[src/rtl/types.sv]
// Shared execute-stage types: comparator opcodes and control-transfer kinds.
package types;

  // Encodings follow the RISC-V branch funct3 field; 2 and 3 are unused.
  typedef enum logic [2:0] {
    CMP_EQ  = 3'd0,
    CMP_NE  = 3'd1,
    CMP_LT  = 3'd4,
    CMP_GE  = 3'd5,
    CMP_LTU = 3'd6,
    CMP_GEU = 3'd7
  } cmp_op_t;

  typedef enum logic [1:0] {
    BR_COND = 2'd0,
    BR_JAL  = 2'd1,
    BR_JALR = 2'd2
  } br_kind_t;

endpackage

[src/rtl/cmpunit.sv]
// Branch condition comparator; undefined opcodes evaluate to not-taken.
module cmpunit
  import types::*;
#(
  parameter int XLEN = 32
) (
  input  logic [XLEN-1:0] a,
  input  logic [XLEN-1:0] b,
  input  cmp_op_t         op,
  output logic            result
);

  logic signed [XLEN-1:0] a_s;
  logic signed [XLEN-1:0] b_s;

  assign a_s = a;
  assign b_s = b;

  always_comb begin
    result = 1'b0;
    case (op)
      CMP_EQ:  result = (a == b);
      CMP_NE:  result = (a != b);
      CMP_LT:  result = (a_s < b_s);
      CMP_GE:  result = (a_s >= b_s);
      CMP_LTU: result = (a < b);
      CMP_GEU: result = (a >= b);
      default: result = 1'b0;
    endcase
  end

endmodule

[src/rtl/branch_resolve.sv]
// Execute-stage branch resolution: direction, target, mispredict redirect and flush.
// Optional statistics counters are enabled by defining BRANCH_RESOLVE_STATS_EN.
module branch_resolve
  import types::*;
#(
  parameter int XLEN   = 32,
  parameter int STAT_W = 32
) (
  input  logic              clk,
  input  logic              rst,
  input  logic              in_valid,
  output logic              in_ready,
  input  br_kind_t          in_kind,
  input  cmp_op_t           in_cmp_op,
  input  logic [XLEN-1:0]   in_pc,
  input  logic [XLEN-1:0]   in_imm,
  input  logic [XLEN-1:0]   in_rs1,
  input  logic [XLEN-1:0]   in_rs2,
  input  logic              in_pred_taken,
  input  logic [XLEN-1:0]   in_pred_target,
  output logic              out_valid,
  output logic              out_taken,
  output logic [XLEN-1:0]   out_target,
  output logic [XLEN-1:0]   out_link,
  output logic              out_misaligned,
  output logic              redirect_valid,
  input  logic              redirect_ready,
  output logic [XLEN-1:0]   redirect_pc,
  output logic              flush
`ifdef BRANCH_RESOLVE_STATS_EN
  ,
  output logic [STAT_W-1:0] stat_branches,
  output logic [STAT_W-1:0] stat_mispredicts
`endif
);

  // The first REDIRECT cycle is the result cycle itself (flush high); S_REDIRECT
  // covers the cycles after it until fetch takes the redirect.
  typedef enum logic {S_IDLE, S_REDIRECT} state_t;

  state_t          state_q;
  logic            vld_p0;
  logic            have_p0;
  br_kind_t        kind_p0;
  cmp_op_t         op_p0;
  logic [XLEN-1:0] pc_p0, imm_p0, rs1_p0, rs2_p0, ptgt_p0, link_p0;
  logic            pt_p0;

  logic            accept;
  logic            cmp_taken;
  logic            taken;
  logic [XLEN-1:0] target;
  logic [XLEN-1:0] jalr_sum;
  logic [XLEN-1:0] actual_next;
  logic            misaligned;
  logic            mispredict;

  assign accept   = in_valid && in_ready;
  assign in_ready = (state_q == S_IDLE) && !flush && !rst;

  // ---- stage p0: operand capture ----
  always_ff @(posedge clk) begin
    if (accept) begin
      kind_p0 <= in_kind;
      op_p0   <= in_cmp_op;
      pc_p0   <= in_pc;
      imm_p0  <= in_imm;
      rs1_p0  <= in_rs1;
      rs2_p0  <= in_rs2;
      pt_p0   <= in_pred_taken;
      ptgt_p0 <= in_pred_target;
      link_p0 <= in_pc + XLEN'(4);
    end
  end

  cmpunit #(.XLEN(XLEN)) u_cmp (
    .a      (rs1_p0),
    .b      (rs2_p0),
    .op     (op_p0),
    .result (cmp_taken)
  );

  // ---- stage p0: resolution from the captured operands ----
  always_comb begin
    jalr_sum    = rs1_p0 + imm_p0;
    taken       = (kind_p0 == BR_COND) ? cmp_taken : 1'b1;
    target      = (kind_p0 == BR_JALR) ? {jalr_sum[XLEN-1:1], 1'b0} : (pc_p0 + imm_p0);
    actual_next = taken ? target : link_p0;
    misaligned  = taken && (target[1:0] != 2'b00);
    mispredict  = !misaligned &&
                  ((taken != pt_p0) || (taken && pt_p0 && (target != ptgt_p0)));
  end

  // have_p0 keeps the data outputs at zero until the first result after reset.
  assign out_valid      = vld_p0;
  assign out_taken      = have_p0 && taken;
  assign out_target     = have_p0 ? target : '0;
  assign out_link       = have_p0 ? link_p0 : '0;
  assign out_misaligned = have_p0 && misaligned;
  assign flush          = vld_p0 && mispredict;
  assign redirect_valid = flush || (state_q == S_REDIRECT);
  assign redirect_pc    = have_p0 ? actual_next : '0;

  always_ff @(posedge clk) begin
    if (rst) begin
      state_q <= S_IDLE;
      vld_p0  <= 1'b0;
      have_p0 <= 1'b0;
    end else begin
      vld_p0 <= accept;
      if (accept) have_p0 <= 1'b1;
      case (state_q)
        S_IDLE:     if (flush && !redirect_ready) state_q <= S_REDIRECT;
        S_REDIRECT: if (redirect_ready) state_q <= S_IDLE;
        default:    state_q <= S_IDLE;
      endcase
    end
  end

`ifdef BRANCH_RESOLVE_STATS_EN
  always_ff @(posedge clk) begin
    if (rst) begin
      stat_branches    <= '0;
      stat_mispredicts <= '0;
    end else begin
      if (vld_p0) stat_branches <= stat_branches + STAT_W'(1);
      if (flush)  stat_mispredicts <= stat_mispredicts + STAT_W'(1);
    end
  end
`else
  // STAT_W only sizes the counters, which are absent in this build.
  if (STAT_W < 1) begin : g_stat_w_unused
  end
`endif

endmodule
[config.mk]
export PLATFORM = ihp-sg13g2
export DESIGN_NAME = branch_resolve
export DESIGN_NICKNAME = d
export VERILOG_FILES = /design/src/rtl/types.sv /design/src/rtl/cmpunit.sv /design/src/rtl/branch_resolve.sv
export SDC_FILE = /design/constraint.sdc
export NUM_CORES = 1
export LEC_CHECK = 0
export ABC_AREA = 1
export BUFFER_PORTS_ARGS = -buffer_cell sg13g2_buf_2
export CAP_MARGIN = 25
export CORE_MARGIN = 20
export CORE_UTILIZATION = 45
export DETAILED_ROUTE_END_ITERATION = 8
export GPL_ROUTABILITY_DRIVEN = 0
export PLACE_DENSITY_LB_ADDON = 0.3
export SLEW_MARGIN = 5
export SYNTH_ARGS = -nofsm -noshare
export SYNTH_HDL_FRONTEND = slang
export SYNTH_SLANG_ARGS = --single-unit
[constraint.sdc]
create_clock -name clk -period 3.65 [get_ports clk]
set_input_delay 0.73 -clock clk [delete_from_list [all_inputs] [get_ports clk]]
set_output_delay 0.73 -clock clk [all_outputs]
set_load 0.005 [all_outputs]
### After elaboration in Yosys (flattened, before gate mapping)

Cells that the tools add are included.

* output and inout bits: 102
* flip-flop bits (word level): 201

* $add $sub $neg: 3
* reductions and logical operators: 20
* muxes and demuxes: 10
* eq/ne operators: 10
* bitwise logic cells: 1
* $lt $le $gt $ge: 4

Operator list (count)
* 32-bit 2-to-1 mux: 5
* 32-bit adder: 2
* 32-bit >= comparator: 2
* 32-bit < comparator: 2
* 32-bit inequality test: 2
* 32-bit by 3-bit adder with 32-bit output (second input constant): 1
* 32-bit equality test: 1
* 3-bit equality test (second input constant): 4
* 1-bit logical AND: 11
* 1-bit one-hot mux with 6 select lines: 1
* 1-bit zero test: 4
* 3-bit by 1-bit equality test with 1-bit output (second input constant): 1
* 3-bit zero test: 1
* 1-bit 2-to-1 mux: 3
* 2-bit equality test (second input constant): 1
* 2-bit zero test: 1
* 1-bit logical OR: 2
* 1-bit one-hot mux with 2 select lines: 1
* 2-bit nonzero test: 1
* 1-bit inequality test: 1
* 1-bit NOT: 1

### Depth between registers and ports, before layout

Gate-level depths: netlist of the first run.

* depth in word-level cells: 12
* gate-level depth with buffers: 47
* mapped depth without buffers: 43

### Hierarchy

Synthesis of the first run repeated with hierarchy kept, for this count alone.

* cells, all modules: 2173
* area total of the unflattened synthesis: 27679.2 um2

Modules (own cells, without submodules)
* branch_resolve: area an instance 25832.3 um2, instances 1, sequential area each 9748.8 um2, cells each 1947
* cmpunit: area an instance 1846.9 um2, instances 1, sequential area each 0.0 um2, cells each 226

### Least setup slack after synthesis of the first run

No wires, ideal clock.

* path kind: reg-to-output
* start: reg imm_p0[1]
* end: out in_ready
* data arrival time: 3.212 ns
* cell stages (with the launch flop): 45
* slack: -0.292 ns
* cell sequence: dfrbpq_1 > buf_8 > nor2_2 > o21ai_1 > nand2_2 > nand2_2 > nand2_2 > nand2_2 > nand3_1 > nand2_2 > nand3_1 > nand2_2 > nand3_1 > nand2_2 > nand3_1 > nand2_2 > nand3_1 > nand2_2 > [... 9 more ...] > nand2_2 > nand3_1 > nand2_2 > nand3_1 > nand2_1 > nand2_1 > nand2_2 > xor2_1 > nand2_1 > nor2_1 > nand2_1 > nor2_1 > nand2_2 > a21oi_2 > buf_8 > buf_8 > inv_1 > nor2_1

* longest elaborated chain between the ends: 10
* elaborated cells between the ends (all ways): 14
* those cells by class: 2 x add/sub; 1 x eq/ne; 1 x mux; 10 x reduce/logical

Ends and longest elaborated chain
* start, declared: line branch_resolve.sv:46 `logic [XLEN-1:0] pc_p0, imm_p0, rs1_p0, rs2_p0, ptgt_p0, link_p0;`
* start signal, assigned: line branch_resolve.sv:67 `imm_p0 <= in_imm;`
* 32-bit adder, on equally long branches: line branch_resolve.sv:87, branch_resolve.sv:85
* 32-bit 2-to-1 mux *: line branch_resolve.sv:87 `target = (kind_p0 == BR_JALR) ? {jalr_sum[XLEN-1:1], 1'b0} : (pc_p0 + imm_p0);`
* 32-bit inequality test or 2-bit nonzero test (tied branches): line branch_resolve.sv:91, branch_resolve.sv:89
* 1-bit logical AND, on equally long branches: line branch_resolve.sv:91, branch_resolve.sv:89
* 1-bit logical OR or 1-bit zero test (tied branches): line branch_resolve.sv:91, branch_resolve.sv:90
* 1-bit logical AND *: line branch_resolve.sv:90 `mispredict = !misaligned &&`
* 1-bit logical AND *: line branch_resolve.sv:100 `assign flush = vld_p0 && mispredict;`
* 1-bit zero test *: line branch_resolve.sv:59 `assign in_ready = (state_q == S_IDLE) && !flush && !rst;`
* 1-bit logical AND * (2 in a row): line branch_resolve.sv:59
* end, declared: line branch_resolve.sv:12 `output logic in_ready,`

Every way passes the cells marked *; elsewhere a longest branch is shown, timed or not.

### Worst setup path after layout of the first run

* start: reg imm_p0[0]
* end: out in_ready

Same word-level chain as after synthesis.

==> results_dict.tcl, run 1 <==
set metrics [dict create \
    layout_setup_ws_ns -1.36 \
    syn_area_um2 26900 \
    die_w_um 284 \
    critPathCaptureType "primary output" \
    overflow 0 \
    crit_family "simple AND/OR/NAND/NOR gates" \
    cts_htree_levels 5 \
    critical_path.max_fanout 4 \
    antenna_found_initial 0 \
    fin_crit_sh_pct 137 \
    final-setup-viol-count 247 \
    p_per_area_nw_per_um2 302 \
    io_pins 272 \
    die_h_um 284 \
    start_util_pct 46.3 \
    dr_wl_metal3_um 31900 \
    maxSlewHeadroom_pct 81.5 \
    metal4_wirelength_um 3070 \
    cts_tree "built" \
    area_growth_pct 32.5 \
    cp.required_ns 2.92 \
    violations "max-fanout violations, negative setup slack" \
    core_region_area_um2 58100 \
    slowest_stage "dfrbpq_2" \
    post_drt_via_cell_ratio 5.40 \
    tap_cells 0 \
    hold_buffers 0 \
    avgSynthCellArea_um2 12.8 \
    synth_comb_area_leader "simple AND/OR/NAND/NOR gates" \
    seq_area_frac_synth_pct 36.3 \
    crit_buf_inv 3 \
    layout-drive-gt1-share_pct 21.9 \
    tightest_slew_ns 0.464 \
    drv_cap 0 \
    path_depth 42 \
    clock_skew_ns 0.0117 \
    ys_ff_latch 199 \
    ys_warn_count 1 \
    peakVddDrop_mv 6.66 \
    hold_depth 2 \
    worstSetupPathType "flip-flop to primary output" \
    io_buffers 271 \
    grt_pass1_vias 16300 \
    synth_cell_type_count 30 \
    drt_wl_total_um 72200 \
    final_hold_viol_count 0 \
    reg2reg_depth 45 \
    totalPowerFinal_w 0.0108 \
    worst_path_largest_cell_delay_ns 0.20 \
    first_iter_violations 845 \
    metal2Wirelength_um 37100 \
    cp_common_cell "nand2_2" \
    rsz0062_at_grt "yes" \
    nets 3236 \
    dp_cells 2970 \
    wire_per_inst_um 23.5 \
    p_leak_nw 1600 \
    status "complete, but fails checks" \
    slew_viol_final 0 \
    crit_end "in_ready" \
    die_area_um2 80900 \
    fin_area_um2 35600 \
    synthCells 2094 \
    grt_pass1_wl_um 109000 \
    dp_hpwl_um 59400 \
    synthSimpleGateAreaFrac_pct 42.7 \
    cts.path.max_buffers 3 \
    postLayoutCoreUtil_pct 61.4 \
    post-route-min-period_ns 5.01 \
    synth_compound_area_share_pct 5.58 \
    drv_fanout 1 \
    clock_latency_ns 0.39 \
    grt_max_degree 17 \
    r2r_start "imm_p0[0]" \
    r2r_slack_ns -1.00 \
    clkTransAtPathRegs_ns 0.03 \
    placed_area_um2 33400 \
    grt_util_all_layers_pct 11.5 \
    cp-startpoint "imm_p0[0]" \
    fmax_mhz 200 \
    muxShareOfSynthArea_pct 0 \
    reg2reg_to "rs2_p0[25]" \
    antenna_cells 0 \
    row_count 63 \
    cts_buffers 49 \
    drc_errors 0 \
    dr.pass1.iters 5 \
    start_kind "flip-flop" \
    hp-class "flip-flop to flip-flop" \
    vias 16600 \
    root_buffer "buf_8" \
    yosys.area_share.xor_xnor_pct 3.24 \
    fin_cells 3071 \
    postRouteAntennaNets 0 \
    clock_sinks 199 \
    cp.arrival_ns 4.28 \
]
==> how the worst min path moves through the flow <==
stage	from	endpoint	slack [ns]
6_report	link_p0[7]	link_p0[7]	0.29
3_5_place_dp	link_p0[22]	link_p0[22]	0.28
3_3_place_gp	link_p0[13]	link_p0[13]	0.28
4_1_cts	link_p0[22]	link_p0[22]	0.29
5_1_grt	link_p0[22]	link_p0[22]	0.30
2_1_floorplan	rs2_p0[28]	rs2_p0[28]	0.27
==> tightest hold or removal path, delay by kind of cell, from the launching register on <==
kind | cells | cell delay (ns)
flops | 1 | 0.18
simple gates | 2 | 0.08
==> cell usage after synthesis, drive strengths merged <==
master	n	share of area [%]
nand2b	45	1.6
nor4	5	0.20
xnor2	31	1.7
nand2	758	23
a21oi	74	2.5
o21ai	35	1.2
nor2	90	2.4
buf	131	6.7
a21o	3	0.14
nand3b	51	2.4
a221oi	3	0.16
tiehi	1	0.027
xor2	29	1.6
nor2b	27	0.91
dfrbpq	199	36
nand3	83	2.8
or2	1	0.034
nand4	204	8.3
a22oi	39	1.6
nor3	12	0.41
inv	270	5.5
and2	3	0.10
==> stage by stage <==
step	worst slack (ns)	setup TNS [ns]	hold WS, ns
after detailed placement	-1.15	-212.26	0.284
after global placement	-0.967	-170.81	0.282
after floorplan	-0.253	-0.466	0.271
after CTS	-1.21	-168.05	0.293
final	-1.36	-202.02	0.293
after global routing	-1.74	-297.44	0.303
==> registers in the layout, indices dropped and copies added (netlist names) <==
register	cells
imm_p0	32
pc_p0	32
ptgt_p0	32
rs1_p0	32
rs2_p0	32
link_p0	30
op_p0	3
kind_p0	2
have_p0	1
out_valid	1
pt_p0	1
state_q	1
==> kinds of logic (layout without fill, tap and decap cells) <==
| family | count (synthesis) | after routing |
|---|---|---|
| compound gates | 154 | 154 |
| xor+xnor | 60 | 60 |
| buf+inv | 401 | 1180 |
| flops | 199 | 199 |
| other cells | 1 | 199 |
| simple gates | 1279 | 1279 |
==> layer usage <==
metal   vias up  track usage [%]  part of all wire [%]
Metal3      529             18.6                    44
Metal1     8639                -                     -
Metal5        -                0                 0.083
Metal4        6            0.256                   4.3
Metal2     7420             28.1                    51
==> layout make-up <==
| type | instances | area [um2] |
|---|---|---|
| multi-input combinational | 1493 | 13900 |
| timing repair buffer | 854 | 7430 |
| clock buffer | 49 | 1500 |
| tie | 199 | 1440 |
| sequential | 199 | 9750 |
| clock inverter | 7 | 38.1 |
| fill | 3242 | 22400 |
| inverter | 270 | 1510 |
==> power by group <==
group / switching [W] / internal, W
combinational: 0.00253 / 0.00206
sequential: 0.000362 / 0.00376
clock: 0.000731 / 0.00131
total: 0.00363 / 0.00713
==> cell usage in the layout, fill, tap and decap left out, types with 2 or more instances in the layout <==
master	netlist	layout
a21o_1	3	3
a21oi_1	73	73
a221oi_1	3	3
a22oi_1	39	39
and2_1	3	3
buf_1	81	493
buf_16	13	18
buf_2	11	316
buf_4	9	13
buf_8	17	63
dfrbpq_1	199	196
dfrbpq_2	0	3
inv_1	270	270
inv_2	0	3
inv_4	0	2
inv_8	0	2
nand2_1	535	527
nand2_2	223	231
nand2b_1	39	39
nand2b_2	6	6
nand3_1	83	83
nand3b_1	51	51
nand4_1	204	204
nor2_1	89	80
nor2_2	1	10
nor2b_1	27	27
nor3_1	12	10
nor3_2	0	2
nor4_1	5	3
nor4_2	0	2
o21ai_1	35	35
tiehi	1	199
xnor2_1	31	31
xor2_1	29	29
==> what timing repair did <==
| action | CTS | global route |
|---|---|---|
| setup buffers | 18 | 31 |
| pin swaps | 10 | 31 |
| gates resized for setup | 41 | 30 |
| setup endpoints to repair | 246 | 252 |
(Power assumes the default switching activity.)
==> inputs of run 2 (changes only) <==
--- a/config.mk
+++ b/config.mk
@@ -9,7 +9,7 @@
 export BUFFER_PORTS_ARGS = -buffer_cell sg13g2_buf_2
 export CAP_MARGIN = 25
 export CORE_MARGIN = 20
-export CORE_UTILIZATION = 45
+export CORE_UTILIZATION = 35
 export DETAILED_ROUTE_END_ITERATION = 8
 export GPL_ROUTABILITY_DRIVEN = 0
 export PLACE_DENSITY_LB_ADDON = 0.3
==> results_dict.tcl, run 2 (synthesis gave the netlist of run 1 again) <==
set metrics [dict create \
    area_growth_pct 40.4 \
    reg2reg_to "imm_p0[29]" \
    cp.required_ns 2.92 \
    clkPwrFrac_pct 18.0 \
    worst_path_largest_cell_delay_ns 0.20 \
    cts_tree "built" \
    die_w_um 317 \
    critical_path.max_fanout 5 \
    drt_wl_total_um 76700 \
    final_cell_mix "537 x buf_1, 452 x nand2_1, 315 x buf_2, 306 x nand2_2, 262 x inv_1" \
    overflow 0 \
    swShare_pct 33.2 \
    start_kind "flip-flop" \
    io_buffers 271 \
    layout_setup_ws_ns -1.31 \
    postRouteAntennaNets 0 \
    dp_hpwl_um 63100 \
    wire_per_inst_um 24.4 \
    r2r_start "imm_p0[1]" \
    n_fill_cell 4666 \
    clock_skew_ns 0.0106 \
    die_h_um 317 \
    peakVddDrop_mv 8.51 \
    r2r_slack_ns -0.90 \
    drv_cap 0 \
    nets 3308 \
    row_count 72 \
    clkTransAtPathRegs_ns 0.03 \
    fin_cells 3143 \
    die_area_um2 101000 \
    final_hold_viol_count 0 \
    final-setup-viol-count 240 \
    hp-class "flip-flop to flip-flop" \
    antenna_cells 0 \
    grt_util_all_layers_pct 9.70 \
    dp_cells 3001 \
    drc_errors 0 \
    p_leak_nw 2570 \
    fin_area_um2 37700 \
    cell_internal_pwr_w 0.00753 \
    root_buffer "buf_8" \
    maxSlewHeadroom_pct 84.3 \
    fmax_mhz 201 \
    tightest_slew_ns 0.395 \
    drv_fanout 1 \
    postLayoutCoreUtil_pct 50.1 \
    start_util_pct 35.7 \
    critPathCaptureType "primary output" \
    status "complete, but fails checks" \
    slew_viol_final 0 \
    metal2Wirelength_um 40900 \
    dr.pass1.iters 5 \
    tap_cells 0 \
    grt_pass1_wl_um 114000 \
    cp.arrival_ns 4.23 \
    core_region_area_um2 75400 \
    hold_ws_ns 0.291 \
    dr_wl_metal3_um 33100 \
    post-route-min-period_ns 4.96 \
    crit_end "in_ready" \
    p_sw_w 0.00375 \
    vias 16600 \
    first_iter_violations 901 \
    clock_sinks 199 \
    grt_max_degree 17 \
    grt_pass1_vias 16500 \
    layout_commonest_cell "buf_1" \
    rsz0062_at_grt "yes" \
    violations "max-fanout violations, negative setup slack" \
    metal4_wirelength_um 2710 \
    multiInputGateArea_um2 14300 \
    cts_htree_levels 5 \
    layout-drive-gt1-share_pct 25.3 \
    reg2reg_depth 48 \
    clock_latency_ns 0.40 \
    placed_area_um2 33700 \
    io_pins 272 \
    ff_latch_area_um2 9760 \
    worstSetupPathType "flip-flop to primary output" \
    cts_buffers 49 \
    slowest_stage "dfrbpq_2" \
    seqPwrFrac_pct 36.4 \
    cp-startpoint "imm_p0[1]" \
    post_drt_via_cell_ratio 5.27 \
    p_comb_share_pct 45.6 \
    p_per_area_nw_per_um2 299 \
    cts.path.max_buffers 3 \
    antenna_found_initial 0 \
    fin_crit_sh_pct 136 \
]
run 2: cell types whose count changed in the layout (fill, tap and decap cells not counted), moves of 4 or more:
cell      before  now
nand2_1      527  452
nand2_2      231  306
buf_1        493  537
buf_16        18   55
buf_8         63   52
inv_1        270  262
inv_2          3    8
dfrbpq_1     196  192
dfrbpq_2       3    7
nor2_1        80   76
nor2_2        10   14
run 2: worst min path at each step:
stage	startpoint	to	slack [ns]	depth (start not counted)
finish	link_p0[6]	link_p0[6]	0.29	2
global route	link_p0[28]	link_p0[28]	0.31	2
CTS	link_p0[31]	link_p0[31]	0.29	2
detailed placement	link_p0[31]	link_p0[31]	0.28	2
global placement	link_p0[31]	link_p0[31]	0.28	2
floorplan	rs2_p0[28]	rs2_p0[28]	0.27	2
run 2: worst max-delay path, delay by kind of cell (launching register included):
kind	cells	cell delay (ns)
compound gates	2	0.32
buf+inv	5	0.40
simple gates	37	2.92
flops	1	0.20
run 2: layer usage:
layer / vias up / global-route usage (%) / part of all wire (%)
Metal1: 8820 / - / -
Metal2: 7349 / 23.9 / 53
Metal3: 398 / 15.5 / 43
Metal4: 2 / 0.306 / 3.5
Metal5: - / 0 / 0.014
run 2: through the flow:
step	power (W)	setup TNS, ns	setup slack, ns
floorplan	0.00673	-0.466	-0.253
global placement	0.00846	-200.42	-1.10
detailed placement	0.00857	-198.35	-1.08
CTS	0.0108	-168.94	-1.26
global route	0.0120	-286.16	-1.81
finish	0.0113	-174.17	-1.31
run 2: area by class of cell:
cell class / instances / share of cell area [%]
Inverter: 270 / 4.07
Tie cell: 199 / 3.83
Timing Repair Buffer: 926 / 24.4
Clock inverter: 7 / 0.101
Sequential cell: 199 / 25.9
Clock buffer: 49 / 3.99
Multi-Input combinational cell: 1493 / 37.8
run 2: power by group through the flow:
| stage | Clock [W] | Combinational [W] | Sequential (W) |
|---|---|---|---|
| 2_1_floorplan | 0 | 0.00273 | 0.00400 |
| 3_3_place_gp | 0 | 0.00435 | 0.00411 |
| 3_5_place_dp | 0 | 0.00444 | 0.00412 |
| 4_1_cts | 0.00205 | 0.00460 | 0.00410 |
| 5_1_grt | 0.00215 | 0.00569 | 0.00416 |
| 6_report | 0.00203 | 0.00514 | 0.00411 |
run 2: timing repair:
action,in CTS,in global routing
hold endpoints to repair,0,0
setup endpoints to repair,248,254
setup buffers,46,60
hold buffers,0,0
resized for setup,26,239
pin swaps,10,45
==> inputs of run 3 (changes only) <==
--- a/config.mk
+++ b/config.mk
@@ -9,7 +9,7 @@
 export BUFFER_PORTS_ARGS = -buffer_cell sg13g2_buf_2
 export CAP_MARGIN = 25
 export CORE_MARGIN = 20
-export CORE_UTILIZATION = 35
+export CORE_UTILIZATION = 40
 export DETAILED_ROUTE_END_ITERATION = 8
 export GPL_ROUTABILITY_DRIVEN = 0
 export PLACE_DENSITY_LB_ADDON = 0.3
==> results_dict.tcl, run 3 (synthesis gave the netlist of run 1 again) <==
set metrics [dict create \
    hp-class "flip-flop to flip-flop" \
    die_area_um2 89500 \
    worstSetupPathType "flip-flop to primary output" \
    grt_pass1_vias 16700 \
    row_count 67 \
    dr.pass1.iters 5 \
    clock_sinks 199 \
    fin_crit_sh_pct 135 \
    first_iter_violations 1004 \
    drt_wl_total_um 77000 \
    maxSlewHeadroom_pct 88.2 \
    start_util_pct 41.0 \
    start_kind "flip-flop" \
    antenna_cells 0 \
    root_buffer "buf_8" \
    cp.arrival_ns 4.20 \
    post_drt_via_cell_ratio 5.37 \
    post-route-min-period_ns 4.93 \
    cts_tree "built" \
    antenna_found_initial 0 \
    status "complete, but fails checks" \
    rsz0062_at_grt "yes" \
    layout_setup_ws_ns -1.28 \
    cp.required_ns 2.92 \
    tightest_slew_ns 0.295 \
    core_region_area_um2 65500 \
    grt_max_degree 17 \
    cts_buffers 49 \
    totalPowerFinal_w 0.0117 \
    n_fill_cell 3593 \
    cts_htree_levels 5 \
    final_hold_viol_count 0 \
    clock_latency_ns 0.39 \
    final_cell_mix "534 x buf_1, 389 x nand2_2, 369 x nand2_1, 307 x buf_2, 262 x inv_1" \
    cts.path.max_buffers 3 \
    overflow 0 \
    grt_pass1_wl_um 114000 \
    die_w_um 299 \
    critPathCaptureType "primary output" \
    dp_hpwl_um 61100 \
    io_pins 272 \
    slowest_stage "dfrbpq_2" \
    layout_commonest_cell "buf_1" \
    nets 3330 \
    drc_errors 0 \
    clkTransAtPathRegs_ns 0.03 \
    slew_viol_final 0 \
    critical_path.max_fanout 5 \
    area_growth_pct 46.3 \
    violations "max-fanout violations, negative setup slack" \
    io_buffers 271 \
    clock_skew_ns 0.00906 \
    tap_cells 0 \
    postRouteAntennaNets 0 \
    grt_util_all_layers_pct 10.8 \
    drv_fanout 1 \
    tns_ns -170.12 \
    layout-drive-gt1-share_pct 28.6 \
    fmax_mhz 203 \
    p_leak_nw 1930 \
    drv_cap 0 \
    vias 17000 \
    final-setup-viol-count 227 \
    cp_common_cell "nand3_1" \
    wire_per_inst_um 24.3 \
    peakVddDrop_mv 5.97 \
    die_h_um 299 \
    p_per_area_nw_per_um2 297 \
    worst_path_largest_cell_delay_ns 0.21 \
]
==> run 3: cell type report <==
class	count	area, um2	share of cell area (%)
timing repair buffer	948	10500	26.7
sequential	199	9760	24.8
tie	199	1440	3.67
inverter	270	1530	3.90
clock buffer	49	1500	3.82
clock inverter	7	38.1	0.0969
multi-input combinational	1493	14600	37.0
==> run 3: timing repair <==
action / in CTS / in global routing
endpoints found under the setup margin: 248 / 254
hold buffers: 0 / 0
resized for setup: 153 / 296
pin swaps: 27 / 37
setup buffers: 118 / 58
==> run 3: critical path, delay by kind of cell (launching register included) <==
family                 cells  cell delay (ns)
AND/OR/NAND/NOR           37             2.83
buffers and inverters      6             0.47
AO/OA/AOI/OAI              2             0.27
flip-flops                 1             0.21
==> run 3: per-stage QoR <==
stage | cell area [um2] | utilization, % | setup WS, ns | hold WS [ns] | instances
floorplan | 28400 | - | -0.253 | 0.271 | 2292
global placement | 33500 | 51.2 | -0.916 | 0.282 | 2979
detailed placement | 33500 | 51.2 | -1.10 | 0.284 | 2979
CTS | 36900 | 56.3 | -1.11 | 0.292 | 3124
global route | 39300 | 60.0 | -1.63 | 0.300 | 3165
finish | 39300 | 60.0 | -1.28 | 0.288 | 3165
==> run 3: report_power, final <==
part	internal (W)	switching (W)	total (W)
logic	0.00274	0.00280	0.00554
registers	0.00376	0.000367	0.00412
clock network	0.00131	0.000713	0.00202
total	0.00780	0.00388	0.0117
==> run 3: worst paths after layout <==
check             slack (ns)           to  cells past startpoint   startpoint
setup / recovery       -1.28     in_ready                     45    imm_p0[1]
hold / removal          0.29  link_p0[27]                      2  link_p0[27]
setup reg to reg       -0.84   rs1_p0[29]                     49    imm_p0[1]
hold reg to reg         0.29  link_p0[27]                      2  link_p0[27]
==> run 3: per-layer routing <==
metal | GRT usage (%) | up-vias | wire length [um]
Metal3 | 17.0 | 503 | 32200
Metal2 | 27.4 | 7623 | 41800
Metal4 | 0.125 | 4 | 3020
Metal5 | 0 | - | 19
Metal1 | - | 8857 | -
